===== src/rtl/convertidor_bin_bcd_pkg.sv =====
// Display-path package: FSM state encoding, BCD digit type and limits shared
// between the binary-to-BCD converter and the 7-segment display controller.
package convertidor_bin_bcd_pkg;

  typedef enum logic [1:0] {
    REPOSO       = 2'd0,
    CONVIRTIENDO = 2'd1,
    FIN          = 2'd2
  } estado_t;

  localparam int unsigned VALOR_MAX   = 9999;
  localparam int          NUM_DIGITOS = 4;
  localparam int          ANCHO_BCD   = 4 * NUM_DIGITOS;

  typedef logic [3:0] digito_bcd_t;

endpackage


===== src/rtl/convertidor_bin_bcd_ajuste.sv =====
// Double-dabble digit correction: adds 3 to a BCD nibble holding 5..9 so the
// following left shift carries correctly into the next decimal digit.
module ajuste_bcd_digito
  import convertidor_bin_bcd_pkg::*;
(
  input  digito_bcd_t i_Digito,
  output digito_bcd_t o_Digito
);

  always_comb begin
    o_Digito = i_Digito;
    if (i_Digito >= digito_bcd_t'(5)) begin
      o_Digito = i_Digito + digito_bcd_t'(3);
    end
  end

endmodule


===== src/rtl/convertidor_bin_bcd.sv =====
// Sequential binary-to-BCD converter, one bit per clock (ANCHO_BIN+1 cycles to
// result). Digits only change on completion; starts while busy are dropped.
module convertidor_bin_bcd
  import convertidor_bin_bcd_pkg::*;
#(
  parameter int ANCHO_BIN = 14
) (
  input  logic                 i_Clk,
  input  logic                 i_Rst,
  input  logic                 i_Start,
  input  logic [ANCHO_BIN-1:0] i_Binario,
  output logic [3:0]           o_Datos1,
  output logic [3:0]           o_Datos2,
  output logic [3:0]           o_Datos3,
  output logic [3:0]           o_Datos4,
  output logic                 o_Ocupado,
  output logic                 o_Listo,
  output logic                 o_Desborde
);

  localparam int ANCHO_CNT  = $clog2(ANCHO_BIN + 1);
  localparam int ANCHO_TRAB = ANCHO_BIN + ANCHO_BCD;

  localparam logic [ANCHO_CNT-1:0] CNT_ULTIMO = ANCHO_CNT'(ANCHO_BIN - 1);
  localparam logic [ANCHO_CNT-1:0] CNT_UNO    = ANCHO_CNT'(1);
  localparam logic [ANCHO_BIN-1:0] MAX_BIN    = ANCHO_BIN'(VALOR_MAX);

  estado_t                       estado_q, estado_d;
  logic [ANCHO_TRAB-1:0]         trabajo_q, trabajo_d;
  logic [ANCHO_CNT-1:0]          cnt_q, cnt_d;
  logic                          desb_pend_q, desb_pend_d;
  digito_bcd_t [NUM_DIGITOS-1:0] datos_q, datos_d;
  logic                          desborde_q, desborde_d;
  logic                          listo_q, listo_d;

  logic                          entrada_excede;
  logic [ANCHO_BIN-1:0]          binario_carga;
  logic [ANCHO_BCD-1:0]          bcd_ajustado;
  logic [ANCHO_TRAB-1:0]         trabajo_desplazado;
  logic                          ocupado;

  // Working register layout: BCD digits in the top 16 bits, binary below.
  for (genvar g = 0; g < NUM_DIGITOS; g++) begin : g_ajuste
    ajuste_bcd_digito u_ajuste (
      .i_Digito (trabajo_q[ANCHO_BIN + 4*g +: 4]),
      .o_Digito (bcd_ajustado[4*g +: 4])
    );
  end

  assign trabajo_desplazado = {bcd_ajustado[ANCHO_BCD-2:0], trabajo_q[ANCHO_BIN-1:0], 1'b0};

  assign entrada_excede = 32'(i_Binario) > VALOR_MAX;
  assign binario_carga  = entrada_excede ? MAX_BIN : i_Binario;

  always_ff @(posedge i_Clk or posedge i_Rst) begin
    if (i_Rst) begin
      estado_q <= REPOSO;
    end else begin
      estado_q <= estado_d;
    end
  end

  always_comb begin
    estado_d = estado_q;
    unique case (estado_q)
      REPOSO:       if (i_Start) estado_d = CONVIRTIENDO;
      CONVIRTIENDO: if (cnt_q == CNT_ULTIMO) estado_d = FIN;
      FIN:          estado_d = REPOSO;
      default:      estado_d = REPOSO;
    endcase
  end

  always_comb begin
    ocupado = (estado_q != REPOSO);
  end

  always_comb begin
    trabajo_d   = trabajo_q;
    cnt_d       = cnt_q;
    desb_pend_d = desb_pend_q;
    datos_d     = datos_q;
    desborde_d  = desborde_q;
    listo_d     = 1'b0;
    unique case (estado_q)
      REPOSO: begin
        if (i_Start) begin
          trabajo_d   = {{ANCHO_BCD{1'b0}}, binario_carga};
          cnt_d       = '0;
          desb_pend_d = entrada_excede;
        end
      end
      CONVIRTIENDO: begin
        trabajo_d = trabajo_desplazado;
        cnt_d     = cnt_q + CNT_UNO;
      end
      FIN: begin
        for (int d = 0; d < NUM_DIGITOS; d++) begin
          datos_d[d] = trabajo_q[ANCHO_BIN + 4*d +: 4];
        end
        desborde_d = desb_pend_q;
        listo_d    = 1'b1;
      end
      default: begin
        trabajo_d = trabajo_q;
      end
    endcase
  end

  always_ff @(posedge i_Clk or posedge i_Rst) begin
    if (i_Rst) begin
      trabajo_q   <= '0;
      cnt_q       <= '0;
      desb_pend_q <= 1'b0;
      datos_q     <= '0;
      desborde_q  <= 1'b0;
      listo_q     <= 1'b0;
    end else begin
      trabajo_q   <= trabajo_d;
      cnt_q       <= cnt_d;
      desb_pend_q <= desb_pend_d;
      datos_q     <= datos_d;
      desborde_q  <= desborde_d;
      listo_q     <= listo_d;
    end
  end

  assign o_Datos1   = datos_q[0];
  assign o_Datos2   = datos_q[1];
  assign o_Datos3   = datos_q[2];
  assign o_Datos4   = datos_q[3];
  assign o_Ocupado  = ocupado;
  assign o_Listo    = listo_q;
  assign o_Desborde = desborde_q;

endmodule

===== config.mk =====
export PLATFORM = asap7
export DESIGN_NAME = convertidor_bin_bcd
export DESIGN_NICKNAME = d
export VERILOG_FILES = /design/src/rtl/convertidor_bin_bcd_pkg.sv /design/src/rtl/convertidor_bin_bcd_ajuste.sv /design/src/rtl/convertidor_bin_bcd.sv
export SDC_FILE = /design/constraint.sdc
export NUM_CORES = 1
export LEC_CHECK = 0
export BUFFER_PORTS_ARGS = -buffer_cell BUFx2_ASAP7_75t_R
export CELL_PAD_IN_SITES_DETAIL_PLACEMENT = 2
export CELL_PAD_IN_SITES_GLOBAL_PLACEMENT = 2
export CORE_UTILIZATION = 41
export CORNER = TC
export CTS_CLUSTER_SIZE = 24
export DETAILED_ROUTE_END_ITERATION = 10
export PLACE_DENSITY_LB_ADDON = 0.1
export SKIP_CTS_REPAIR_TIMING = 1
export SLEW_MARGIN = 5
export SYNTH_ARGS = -nofsm -noshare
export SYNTH_HDL_FRONTEND = slang
export SYNTH_HIERARCHICAL = 1
export SYNTH_MINIMUM_KEEP_SIZE = 0
export SYNTH_SLANG_ARGS = --single-unit

===== constraint.sdc =====
# times in ps, capacitances in fF
create_clock -name i_Clk -period 700 [get_ports i_Clk]
set_clock_uncertainty 15 [all_clocks]
set_input_delay 105 -clock i_Clk [delete_from_list [all_inputs] [get_ports i_Clk]]
set_output_delay 105 -clock i_Clk [all_outputs]
set_load 2 [all_outputs]

# == Yosys cells after proc, flatten, opt, wreduce, memory -nomap -nowiden ==
# Index checks and enable logic that the tools add are counted.
# op_classes
muxes,13
n_eq_ne,5
reduce_logical,6
magnitude_cmp,5
add_sub_neg,5
# op_table
cell,count
one-hot mux 30 bit (2 select lines),1
two-way mux 30 bit,1
">= comparator 4 x 3 -> 1 bit, second input constant",4
two-way mux 4 bit,4
"greater-than comparator 14 bit, second input constant",1
two-way mux 14 bit,1
"adder 4 x 2 -> 4 bit, second input constant",3
one-hot mux 4 bit (2 select lines),1
AND reduction 2 bit,3
"adder 4 x 1 -> 4 bit, second input constant",1
"== test 4 bit, second input constant",1
two-way mux 2 bit,2
"!= test 2 bit, second input constant",2
one-hot mux 2 bit (2 select lines),1
nonzero test 2 bit,2
"adder 3 x 2 -> 3 bit, second input constant",1
two-way mux 3 bit,1
"== test 2 x 1 -> 1 bit, second input constant",1
"== test 2 bit, second input constant",1
zero test 2 bit,1
two-way mux 1 bit,1
# totals
register_bits,55
elab_cells,44
inputBits,17
output_inout_bits,19

# == Depth between registers and ports, before layout ==
# Gate-level depths: netlist of run 1.
# depth
depth_word,4
mapped_depth,6
mapped_depth_nobuf,5

# == Hierarchy ==
# The synthesis of run 1 kept the hierarchy.
# modules_own_cells
module,n_inst,cells_each,seq_area_each_um2,area_each_um2
convertidor_bin_bcd,1,251,20.849,37.937
ajuste_bcd_digito,4,13,0.000,1.283

# == Least setup slack after synthesis of run 1 ==
# Ideal clock, no wire load.
# synth_timing
path_kind,input port to flip-flop
from,input i_Binario[4]
to,register trabajo_q[7]
path_stages,4
t_required_ps,662.1
arrival_ps,228.9
setup_time_ps,22.9
n_path_buf,0
setup_slack_ps,433.2
path_cell_list,OR4x1 AO221x1 AND2x4 AOI21x1
# synth_via
elab_chain_len,4
# synth_rtl
item,line_no,text
start: declaration,convertidor_bin_bcd.sv:11,"input logic [ANCHO_BIN-1:0] i_Binario,"
greater-than comparator 14 bit,convertidor_bin_bcd.sv:52,assign entrada_excede = 32'(i_Binario) > VALOR_MAX;
two-way mux 14 bit,convertidor_bin_bcd.sv:53,assign binario_carga = entrada_excede ? MAX_BIN : i_Binario;
two-way mux 30 bit,convertidor_bin_bcd.sv:86,if (i_Start) begin
one-hot mux 30 bit (2 select lines),convertidor_bin_bcd.sv:84,unique case (estado_q)
end signal: assignment,convertidor_bin_bcd.sv:118,trabajo_q <= trabajo_d;
end: declaration,convertidor_bin_bcd.sv:29,"logic [ANCHO_TRAB-1:0] trabajo_q, trabajo_d;"
# Every way passes these cells. The select of a mux whose other input is x is not followed.
# A chain may end at the register's enable or synchronous reset.

# == Worst setup path in the final report of run 1 ==
# layout_timing
from,register estado_q[0]
to,output o_Ocupado
# layout_via
elab_chain_len,1
# layout_rtl
item,line_no,text
start: declaration,convertidor_bin_bcd.sv:28,"estado_t estado_q, estado_d;"
start signal: assignment,convertidor_bin_bcd.sv:59,estado_q <= estado_d;
nonzero test 2 bit,convertidor_bin_bcd.sv:74,ocupado = (estado_q != REPOSO);
end: declaration,convertidor_bin_bcd.sv:16,"output logic o_Ocupado,"
# Every way passes these cells.

==> qor.yml, run 1 <==
sta:
  rsz0062_at_grt: "no"
  setup_tns_ps: 0
  worst_pin_slew_ps: 250
  fin_ws_ps: 317
  hold_viol: 0
  fin_crit_ps: 383
  min_period_over_period_pct: 54.6
  maxSlewHeadroom_pct: 21.9
  max_freq_ghz: 2.61
  final_max_slew_viol_count: 0
  setup_viol: 0
floorplan:
  die_area_sq_um: 149
  rows: 37
  initial_core_util_pct: 42.2
  boundaryPins: 36
  core_area_sq_um: 101
  fp.dieW_um: 12.2
  fp.dieH_um: 12.2
routing:
  finalWirelength_um: 828
  drt-vias-per-instance: 6.41
  vias: 2936
  drt-initial-drc-count: 99
  drtPass1Iterations: 4
  detail_route.wl_per_cell_um: 1.81
  postRouteAntennaNets: 0
  route.detailed.drc: 0
power_and_ir_drop:
  total_power_uw: 437
  pwr-share-seq_pct: 37.8
  leakagePower_nw: 31.4
  power.switching_uw: 167
  power_density_nw_per_um2: 8860
  swShare_pct: 38.1
  intPower_uw: 271
  irDropWorstVdd_mv: 2.23
  pwr-share-comb_pct: 51.1
  p_clk_share_pct: 11.1
placement:
  gp_congestion: 0.497
  pre_cts_ws_ps: 341
  dp_hpwl_um: 560
  port_buffers: 35
  placed_cell_area_sq_um: 48.6
worst_setup_path:
  crit_arrival_ps: 263
  worstPathCellList: "NAND2x2 -> BUFx2"
  end_kind: "output port"
  cp-start-kind: "register"
  required_ps: 580
  startpoint: "estado_q[0]$_DFFE_PP0P_"
  slowest_delay_ps: 135
  path_class: "register to output port"
  rr_startpoint: "estado_q[0]$_DFFE_PP0P_"
  cp_max_fo: 16
  critPathSlowestCell: "DFFASRHQNx1"
clock_tree:
  cts_tree: "built"
  root_buffer: "BUFx2"
  cts.htree.levels: 2
  clock_sinks: 55
  cts_buffer_depth: 2
  clkLatencyLatePin_ps: 61
  cts_buffers: 5
  clkTransAtPathRegs_ps: 50
outcome:
  outcome: "complete, no violations"
finish:
  mostFrequentLayoutCells: "57 x INVx1, 55 x DFFASRHQNx1, 55 x TIEHIx1"
  layout-drive-gt1-share_pct: 29.7
  final_util_pct: 48.7
  postLayoutCellArea_sq_um: 49.4
  mostFrequentLayoutCell: "INVx1"
  syn_to_final_growth_pct: 15.3
  nets: 400
  diodes: 0
global_routing:
  grt_first_pass_wirelength_um: 1390
  grt_pass1_vias: 3005
  grt_max_degree: 56
  grt_overflow: 0
  grt_use_total_pct: 7.08
synthesis:
  synthesis.instances: 301
  avgSynthCellArea_sq_um: 0.142
  yosys_warnings: 36
  syn_area_sq_um: 42.8
flow_run:
  max_cap_violations: 0
hold_path:
  holdCritStartpoint: "i_Binario[11]"
  hold_class: "input pin to register"
-- final cells by class --
cell class / count / area, sq um
tap: 74 / 2.16
clock buffer: 7 / 0.744
inverter: 64 / 2.95
timing repair buffer: 36 / 2.64
tie: 55 / 2.41
fill: 699 / 52.0
sequential: 55 / 20.8
clock inverter: 1 / 0.0729
multi-input combinational: 166 / 17.6
-- stage by stage --
step                instances  hold slack (ps)
global placement          450             56.8
floorplan                 355             53.2
finish                    458             48.2
detailed placement        450             57.0
global route              458             42.7
CTS                       458             47.2
-- metal layers --
metal	vias up	routed length [um]	GRT usage [%]
M7	-	0	0
M6	0	0	0
M5	0	22	1.91
M4	25	52	2.25
M3	100	431	15.1
M2	1676	322	15.2
M1	1135	-	-
-- state kept, by name (all words and copies together), names as in the netlist --
register and flops:
trabajo_q 30, cnt_q 4, o_Datos1 4, o_Datos2 4, o_Datos3 4, o_Datos4 4, estado_q 2, desb_pend_q 1
o_Desborde 1, o_Listo 1
-- power groups by stage --
| stage | Sequential (mW) | Clock, mW | Combinational [mW] |
|---|---|---|---|
| 2_1_floorplan | 0.161 | 0 | 0.205 |
| 3_3_place_gp | 0.168 | 0 | 0.220 |
| 3_5_place_dp | 0.169 | 0 | 0.224 |
| 4_1_cts | 0.166 | 0.0500 | 0.225 |
| 5_1_grt | 0.168 | 0.0528 | 0.238 |
| 6_report | 0.165 | 0.0488 | 0.223 |
-- worst paths after layout --
check,endpoint,slack (ps),cells after the start
min in group asynchronous,o_Desborde$_DFFE_PP0P_,78,2
max in group asynchronous,trabajo_q[5]$_DFFE_PP0P_,536,2
min,trabajo_q[11]$_DFFE_PP0P_,48,2
min reg2reg,o_Datos2[0]$_DFFE_PP0P_,54,2
max reg2reg,trabajo_q[5]$_DFFE_PP0P_,334,4
max,o_Ocupado,317,2
-- critical path, delay by kind of cell (launching register included) --
| family | cells | cell delay [ps] |
|---|---|---|
| buf+inv | 1 | 28 |
| flops | 1 | 135 |
| simple gates | 1 | 37 |
(Power assumes the default switching activity.)
==> run 2, diff against run 1 <==
--- a/config.mk
+++ b/config.mk
@@ -8,7 +8,7 @@
 export BUFFER_PORTS_ARGS = -buffer_cell BUFx2_ASAP7_75t_R
 export CELL_PAD_IN_SITES_DETAIL_PLACEMENT = 2
 export CELL_PAD_IN_SITES_GLOBAL_PLACEMENT = 2
-export CORE_UTILIZATION = 41
+export CORE_UTILIZATION = 36
 export CORNER = TC
 export CTS_CLUSTER_SIZE = 24
 export DETAILED_ROUTE_END_ITERATION = 10
==> constraint.sdc (replaced) <==
# times in ps, capacitances in fF
create_clock -name i_Clk -period 340 [get_ports i_Clk]
set_clock_uncertainty 15 [all_clocks]
set_input_delay 51 -clock i_Clk [delete_from_list [all_inputs] [get_ports i_Clk]]
set_output_delay 51 -clock i_Clk [all_outputs]
set_load 2 [all_outputs]
==> run 2 against run 1 <==
Compared with the run above: die area increased by 12%; design area grew 1.7%; final cell count up 2.4%; first-iteration DRC count decreased by 32%; flip-flop and latch count is the same; clock power up 130%; sequential power increased by 100%; combinational power increased by 110%; critical path depth grew 1; clock-buffer cell count unchanged; utilization shrank 5.9 points; largest cell class unchanged; largest power group unchanged.
==> qor.yml, run 2 (same netlist as run 1, synthesis figures left out) <==
outcome:
  outcome: "complete, no violations"  # unchanged
worst_setup_path:
  cp_max_fo: 50  # was 16
  worstPathCellList: "BUFx6f -> NAND2x2 -> BUFx2"  # was NAND2x2 -> BUFx2
  rr_startpoint: "estado_q[0]$_DFFE_PP0P_"  # unchanged
  r2r-end: "trabajo_q[6]$_DFFE_PP0P_"  # was trabajo_q[5]$_DFFE_PP0P_
  path_class: "register to output port"  # unchanged
  crit_arrival_ps: 236  # was 263 ps
  r2r_cells: 3  # was 4
  critPathSlowestCell: "DFFASRHQNx1"  # unchanged
  required_ps: 274  # was 580 ps
  reg2reg_slack_ps: 54  # was 334 ps
  slowest_delay_ps: 79  # was 135 ps
  cp-start-kind: "register"  # unchanged
  end_kind: "output port"  # unchanged
placement:
  port_buffers: 35  # unchanged
  pre_cts_ws_ps: 56.8  # was 341 ps
  dp_hpwl_um: 584  # was 560 um
  placed_cell_area_sq_um: 49.1  # was 48.6 sq um
  gp_congestion: 0.499  # was 0.497
  place_inst: 459  # was 450
finish:
  mostFrequentLayoutCells: "57 x INVx1, 55 x DFFASRHQNx1, 55 x TIEHIx1"  # unchanged
  regMostFlops: "trabajo_q"  # unchanged
  syn_to_final_growth_pct: 17.3  # was 15.3%
  mostFrequentLayoutCell: "INVx1"  # unchanged
  final_util_pct: 42.8  # was 48.7%
  nets: 405  # was 400
  final_cells: 469  # was 458
  layout-drive-gt1-share_pct: 30.6  # was 29.7%
  largest_register_ffs: 30  # unchanged
  diodes: 0  # unchanged
  postLayoutCellArea_sq_um: 50.2  # was 49.4 sq um
floorplan:
  initial_core_util_pct: 36.5  # was 42.2%
  die_area_sq_um: 167  # was 149 sq um
  core_area_sq_um: 117  # was 101 sq um
  boundaryPins: 36  # unchanged
  fp.dieH_um: 12.9  # was 12.2 um
  rows: 40  # was 37
  fp.dieW_um: 12.9  # was 12.2 um
routing:
  wl_m3_um: 460  # was 431 um
  drt-vias-per-instance: 6.41  # about the same
  wl_m4_um: 40  # was 52 um
  drtPass1Iterations: 4  # unchanged
  drt-initial-drc-count: 67  # was 99
  detail_route.wl_per_cell_um: 1.88  # was 1.81 um
  finalWirelength_um: 882  # was 828 um
  postRouteAntennaNets: 0  # unchanged
  route.detailed.drc: 0  # unchanged
  vias: 3008  # was 2936
  m2_length_um: 356  # was 322 um
clock_tree:
  clkTransAtPathRegs_ps: 33  # was 50 ps
  cts_buffers: 5  # unchanged
  cts_tree: "built"  # unchanged
  clkLatencyLatePin_ps: 61  # about the same
  clock_sinks: 55  # unchanged
  cts_buffer_depth: 2  # unchanged
  cts.htree.levels: 2  # unchanged
  root_buffer: "BUFx4"  # was BUFx2
hold_path:
  hold_class: "input pin to register"  # unchanged
  min_to: "trabajo_q[7]$_DFFE_PP0P_"  # was trabajo_q[11]$_DFFE_PP0P_
  hold_depth: 4  # was 2
  holdCritStartpoint: "i_Binario[7]"  # was i_Binario[11]
global_routing:
  grt_use_total_pct: 6.67  # was 7.08%
  grt_busiest_layer: "M2"  # unchanged
  grtUsagem2_pct: 14.6  # was 15.2%
  grt_pass1_vias: 3113  # was 3005
  grt_overflow: 0  # unchanged
  grt_first_pass_wirelength_um: 1450  # was 1390 um
  use_m4_pct: 1.90  # was 2.25%
  grt_max_degree: 51  # was 56
  m3_usage_pct: 14.2  # was 15.1%
sta:
  hold_viol: 0  # unchanged
  min_period_over_period_pct: 88.9
  worst_pin_slew_ps: 130  # was 250 ps
  whs_ps: 9.40  # was 48.2 ps
  final_max_slew_viol_count: 0  # unchanged
  setup_viol: 0  # unchanged
  maxSlewHeadroom_pct: 59.4  # was 21.9%
  max_freq_ghz: 3.31
  fin_ws_ps: 37.7  # was 317 ps
  setup_tns_ps: 0  # unchanged
  rsz0062_at_grt: "no"  # unchanged
  fin_crit_ps: 302
power_and_ir_drop:
  power_density_nw_per_um2: 18300  # was 8860 nW/um^2
  leakagePower_nw: 32.4  # was 31.4 nW
  total_power_uw: 919  # was 437 uW
  irDropWorstVdd_mv: 5.23  # was 2.23 mV
flow_run:
  max_cap_violations: 0  # unchanged
-- run 2: power breakdown --
part           switching (mW)  leakage (nW)  total (mW)  internal (mW)
clock network          0.0640          1.18       0.112         0.0480
logic                   0.242          22.2       0.472          0.230
registers              0.0425          9.00       0.335          0.292
total                   0.348          32.4       0.919          0.571
-- run 2: worst max-delay path: cells and delay by family, from the launching register on --
kind	cells	cell delay, ps
DFF	1	79
and+or+nand+nor	1	20
buffers and inverters	2	73
-- run 2: layer usage --
| layer | share of wire, % | vias up |
|---|---|---|
| M1 | - | 1145 |
| M2 | 40 | 1744 |
| M3 | 52 | 94 |
| M4 | 4.5 | 25 |
| M5 | 2.7 | 0 |
| M6 | 0 | 0 |
| M7 | 0 | - |
-- run 2: worst max path at each step --
stage                                    end  slack, ps                    start  cells after the start
finish                             o_Ocupado         38  estado_q[1]$_DFFE_PP0P_                      3
global route                       o_Ocupado         30  estado_q[1]$_DFFE_PP0P_                      3
CTS                                o_Ocupado         37  estado_q[1]$_DFFE_PP0P_                      3
detailed placement  trabajo_q[7]$_DFFE_PP0P_         57  estado_q[0]$_DFFE_PP0P_                      3
global placement    trabajo_q[7]$_DFFE_PP0P_         60  estado_q[0]$_DFFE_PP0P_                      3
floorplan           trabajo_q[7]$_DFFE_PP0P_        101  estado_q[1]$_DFFE_PP0P_                      5
-- run 2: cell type report --
cell class / count / area (sq um)
clock buffers: 7 / 0.860
clock inverters: 1 / 0.0875
fillers: 761 / 67.0
inverters: 64 / 2.95
multi-input cells: 166 / 17.6
flip-flops and latches: 55 / 20.8
well taps: 80 / 2.33
tie cells: 55 / 2.41
repair buffers: 41 / 3.16
==> run 3, diff against run 2 <==
--- a/config.mk
+++ b/config.mk
@@ -12,7 +12,7 @@
 export CORNER = TC
 export CTS_CLUSTER_SIZE = 24
 export DETAILED_ROUTE_END_ITERATION = 10
-export PLACE_DENSITY_LB_ADDON = 0.1
+export PLACE_DENSITY_LB_ADDON = 0.3
 export SKIP_CTS_REPAIR_TIMING = 1
 export SLEW_MARGIN = 5
 export SYNTH_ARGS = -nofsm -noshare
==> run 3 against run 2 <==
Compared with the run above: design area rose by 0.20%; final cell count rose by 0.21%; die area is the same; sequential share of layout area shrank 0.084 points; largest power group unchanged; register-to-register slack better by 15 ps; sequential power about the same; first-iteration DRC count is 18% higher; fmax rose by 3.1%; critical endpoint unchanged.
==> qor.yml, run 3 (same netlist as run 1, synthesis figures left out) <==
floorplan:
  core_area_sq_um: 117  # unchanged
  rows: 40  # unchanged
  fp.dieH_um: 12.9  # unchanged
  initial_core_util_pct: 36.5  # unchanged
  fp.dieW_um: 12.9  # unchanged
  die_area_sq_um: 167  # unchanged
  boundaryPins: 36  # unchanged
routing:
  postRouteAntennaNets: 0  # unchanged
  finalWirelength_um: 841  # was 882 um
  drt-initial-drc-count: 79  # was 67
  detail_route.wl_per_cell_um: 1.79  # was 1.88 um
  drtPass1Iterations: 4  # unchanged
  drt-vias-per-instance: 6.36  # was 6.41
  vias: 2991  # was 3008
  route.detailed.drc: 0  # unchanged
sta:
  setup_tns_ps: 0  # unchanged
  maxSlewHeadroom_pct: 62.5  # was 59.4%
  max_freq_ghz: 3.41  # was 3.31 GHz
  fin_crit_ps: 293  # was 302 ps
  fin_ws_ps: 46.7  # was 37.7 ps
  final_max_slew_viol_count: 0  # unchanged
  min_period_over_period_pct: 86.3  # was 88.9%
  rsz0062_at_grt: "no"  # unchanged
  hold_viol: 0  # unchanged
  setup_viol: 0  # unchanged
  worst_pin_slew_ps: 120  # was 130 ps
placement:
  gp_congestion: 0.506  # was 0.499
  dp_hpwl_um: 570  # was 584 um
  pre_cts_ws_ps: 72.4  # was 56.8 ps
  port_buffers: 35  # unchanged
global_routing:
  grt_first_pass_wirelength_um: 1440  # was 1450 um
  grt_pass1_vias: 3089  # was 3113
  grt_overflow: 0  # unchanged
  grtUsagem2_pct: 14.8  # was 14.6%
  use_m4_pct: 1.95  # was 1.90%
  m3_usage_pct: 13.5  # was 14.2%
  grt_busiest_layer: "M2"  # unchanged
  grt_max_degree: 51  # unchanged
  grt_use_total_pct: 6.52  # was 6.67%
power_and_ir_drop:
  irDropWorstVdd_mv: 5.23  # about the same
  swShare_pct: 37.5  # was 37.9%
  pwr-share-comb_pct: 52.0  # was 51.4%
  leakagePower_nw: 32.6  # was 32.4 nW
  total_power_uw: 919  # about the same
  intPower_uw: 575  # was 571 uW
  pwr-share-seq_pct: 36.1  # was 36.4%
  power_density_nw_per_um2: 18300  # about the same
  power.switching_uw: 344  # was 348 uW
  p_clk_share_pct: 11.9  # was 12.2%
finish:
  nets: 406  # was 405
  mostFrequentLayoutCell: "INVx1"  # unchanged
  largest_register_ffs: 30  # unchanged
  layout-drive-gt1-share_pct: 30.8  # was 30.6%
  regMostFlops: "trabajo_q"  # unchanged
  mostFrequentLayoutCells: "57 x INVx1, 55 x DFFASRHQNx1, 55 x TIEHIx1"  # unchanged
  diodes: 0  # unchanged
  syn_to_final_growth_pct: 17.5  # was 17.3%
clock_tree:
  cts.htree.levels: 2  # unchanged
  cts_buffers: 5  # unchanged
  cts_buffer_depth: 2  # unchanged
  root_buffer: "BUFx4"  # unchanged
  clkTransAtPathRegs_ps: 31  # was 33 ps
  cts_tree: "built"  # unchanged
  clock_sinks: 55  # unchanged
  clkLatencyLatePin_ps: 60  # was 61 ps
worst_setup_path:
  startpoint: "estado_q[1]$_DFFE_PP0P_"  # unchanged
  cp_max_fo: 50  # unchanged
  rr_startpoint: "estado_q[0]$_DFFE_PP0P_"  # unchanged
  slowest_delay_ps: 79  # about the same
  worstPathCellList: "BUFx6f -> NAND2x2 -> BUFx2"  # unchanged
  path_class: "register to output port"  # unchanged
  crit_family: "flip-flops"  # unchanged
  cp-start-kind: "register"  # unchanged
  worst-path-buf-inv: 2  # unchanged
  end_kind: "output port"  # unchanged
  crit_arrival_ps: 227  # was 236 ps
  critPathSlowestCell: "DFFASRHQNx1"  # unchanged
  required_ps: 274  # about the same
hold_path:
  hold_class: "input pin to register"  # unchanged
  holdCritStartpoint: "i_Binario[1]"  # was i_Binario[7]
outcome:
  outcome: "complete, no violations"  # unchanged
flow_run:
  max_cap_violations: 0  # unchanged
[run 3: cell types whose count changed in the layout (fill, tap and decap cells not counted)]
cell / previous run / this run
INVx3: 1 / 2
BUFx8: 2 / 1
BUFx3: 2 / 3
BUFx10: 0 / 1
INVx4: 2 / 1
[run 3: worst paths after layout]
check / to / slack [ps] / depth (start not counted)
hold reg to reg: trabajo_q[12]$_DFFE_PP0P_ / 54 / 2
min in group asynchronous: cnt_q[3]$_DFFE_PP0P_ / 12 / 3
hold / removal: trabajo_q[1]$_DFFE_PP0P_ / 9 / 3
setup / recovery: o_Ocupado / 47 / 3
max in group asynchronous: trabajo_q[19]$_DFFE_PP0P_ / 211 / 4
setup reg to reg: trabajo_q[6]$_DFFE_PP0P_ / 69 / 5
[run 3: layout make-up]
cell class,count,area (sq um)
clock inverters,1,0.0729
well taps,80,2.33
clock buffers,7,0.889
fillers,735,66.9
flip-flops and latches,55,20.8
repair buffers,42,3.25
tie cells,55,2.41
inverters,64,2.95
multi-input cells,166,17.6
[run 3: worst reg2reg max path, stage by stage (launching register included)]
cell and delay, ps:
DFFASRHQNx1 86, BUFx3 42, AND2x4 32, AO21x1 29, AO32x1 36, AOI21x1 14
[run 3: through the flow]
stage	cells	cell area [sq um]	hold WS, ps	util (%)
4_1_cts	468	50.2	-4.54	42.8
3_3_place_gp	460	49.2	55.7	42.0
2_1_floorplan	355	45.2	49.5	-
5_1_grt	470	50.3	6.74	42.9
3_5_place_dp	460	49.2	56.2	42.0
6_report	470	50.3	8.68	42.9
[run 3: layer usage]
metal | share of wire [%] | wire length [um]
M7 | 0 | 0
M6 | 0 | 0
M5 | 1.9 | 16
M4 | 6.4 | 54
M3 | 51 | 429
M2 | 40 | 340
[run 3: power by group through the flow]
stage	Clock, mW	Sequential (mW)	Combinational (mW)
finish	0.110	0.332	0.478
floorplan	0	0.331	0.422
global route	0.118	0.338	0.506
detailed placement	0	0.339	0.478
global placement	0	0.338	0.469
CTS	0.113	0.333	0.481
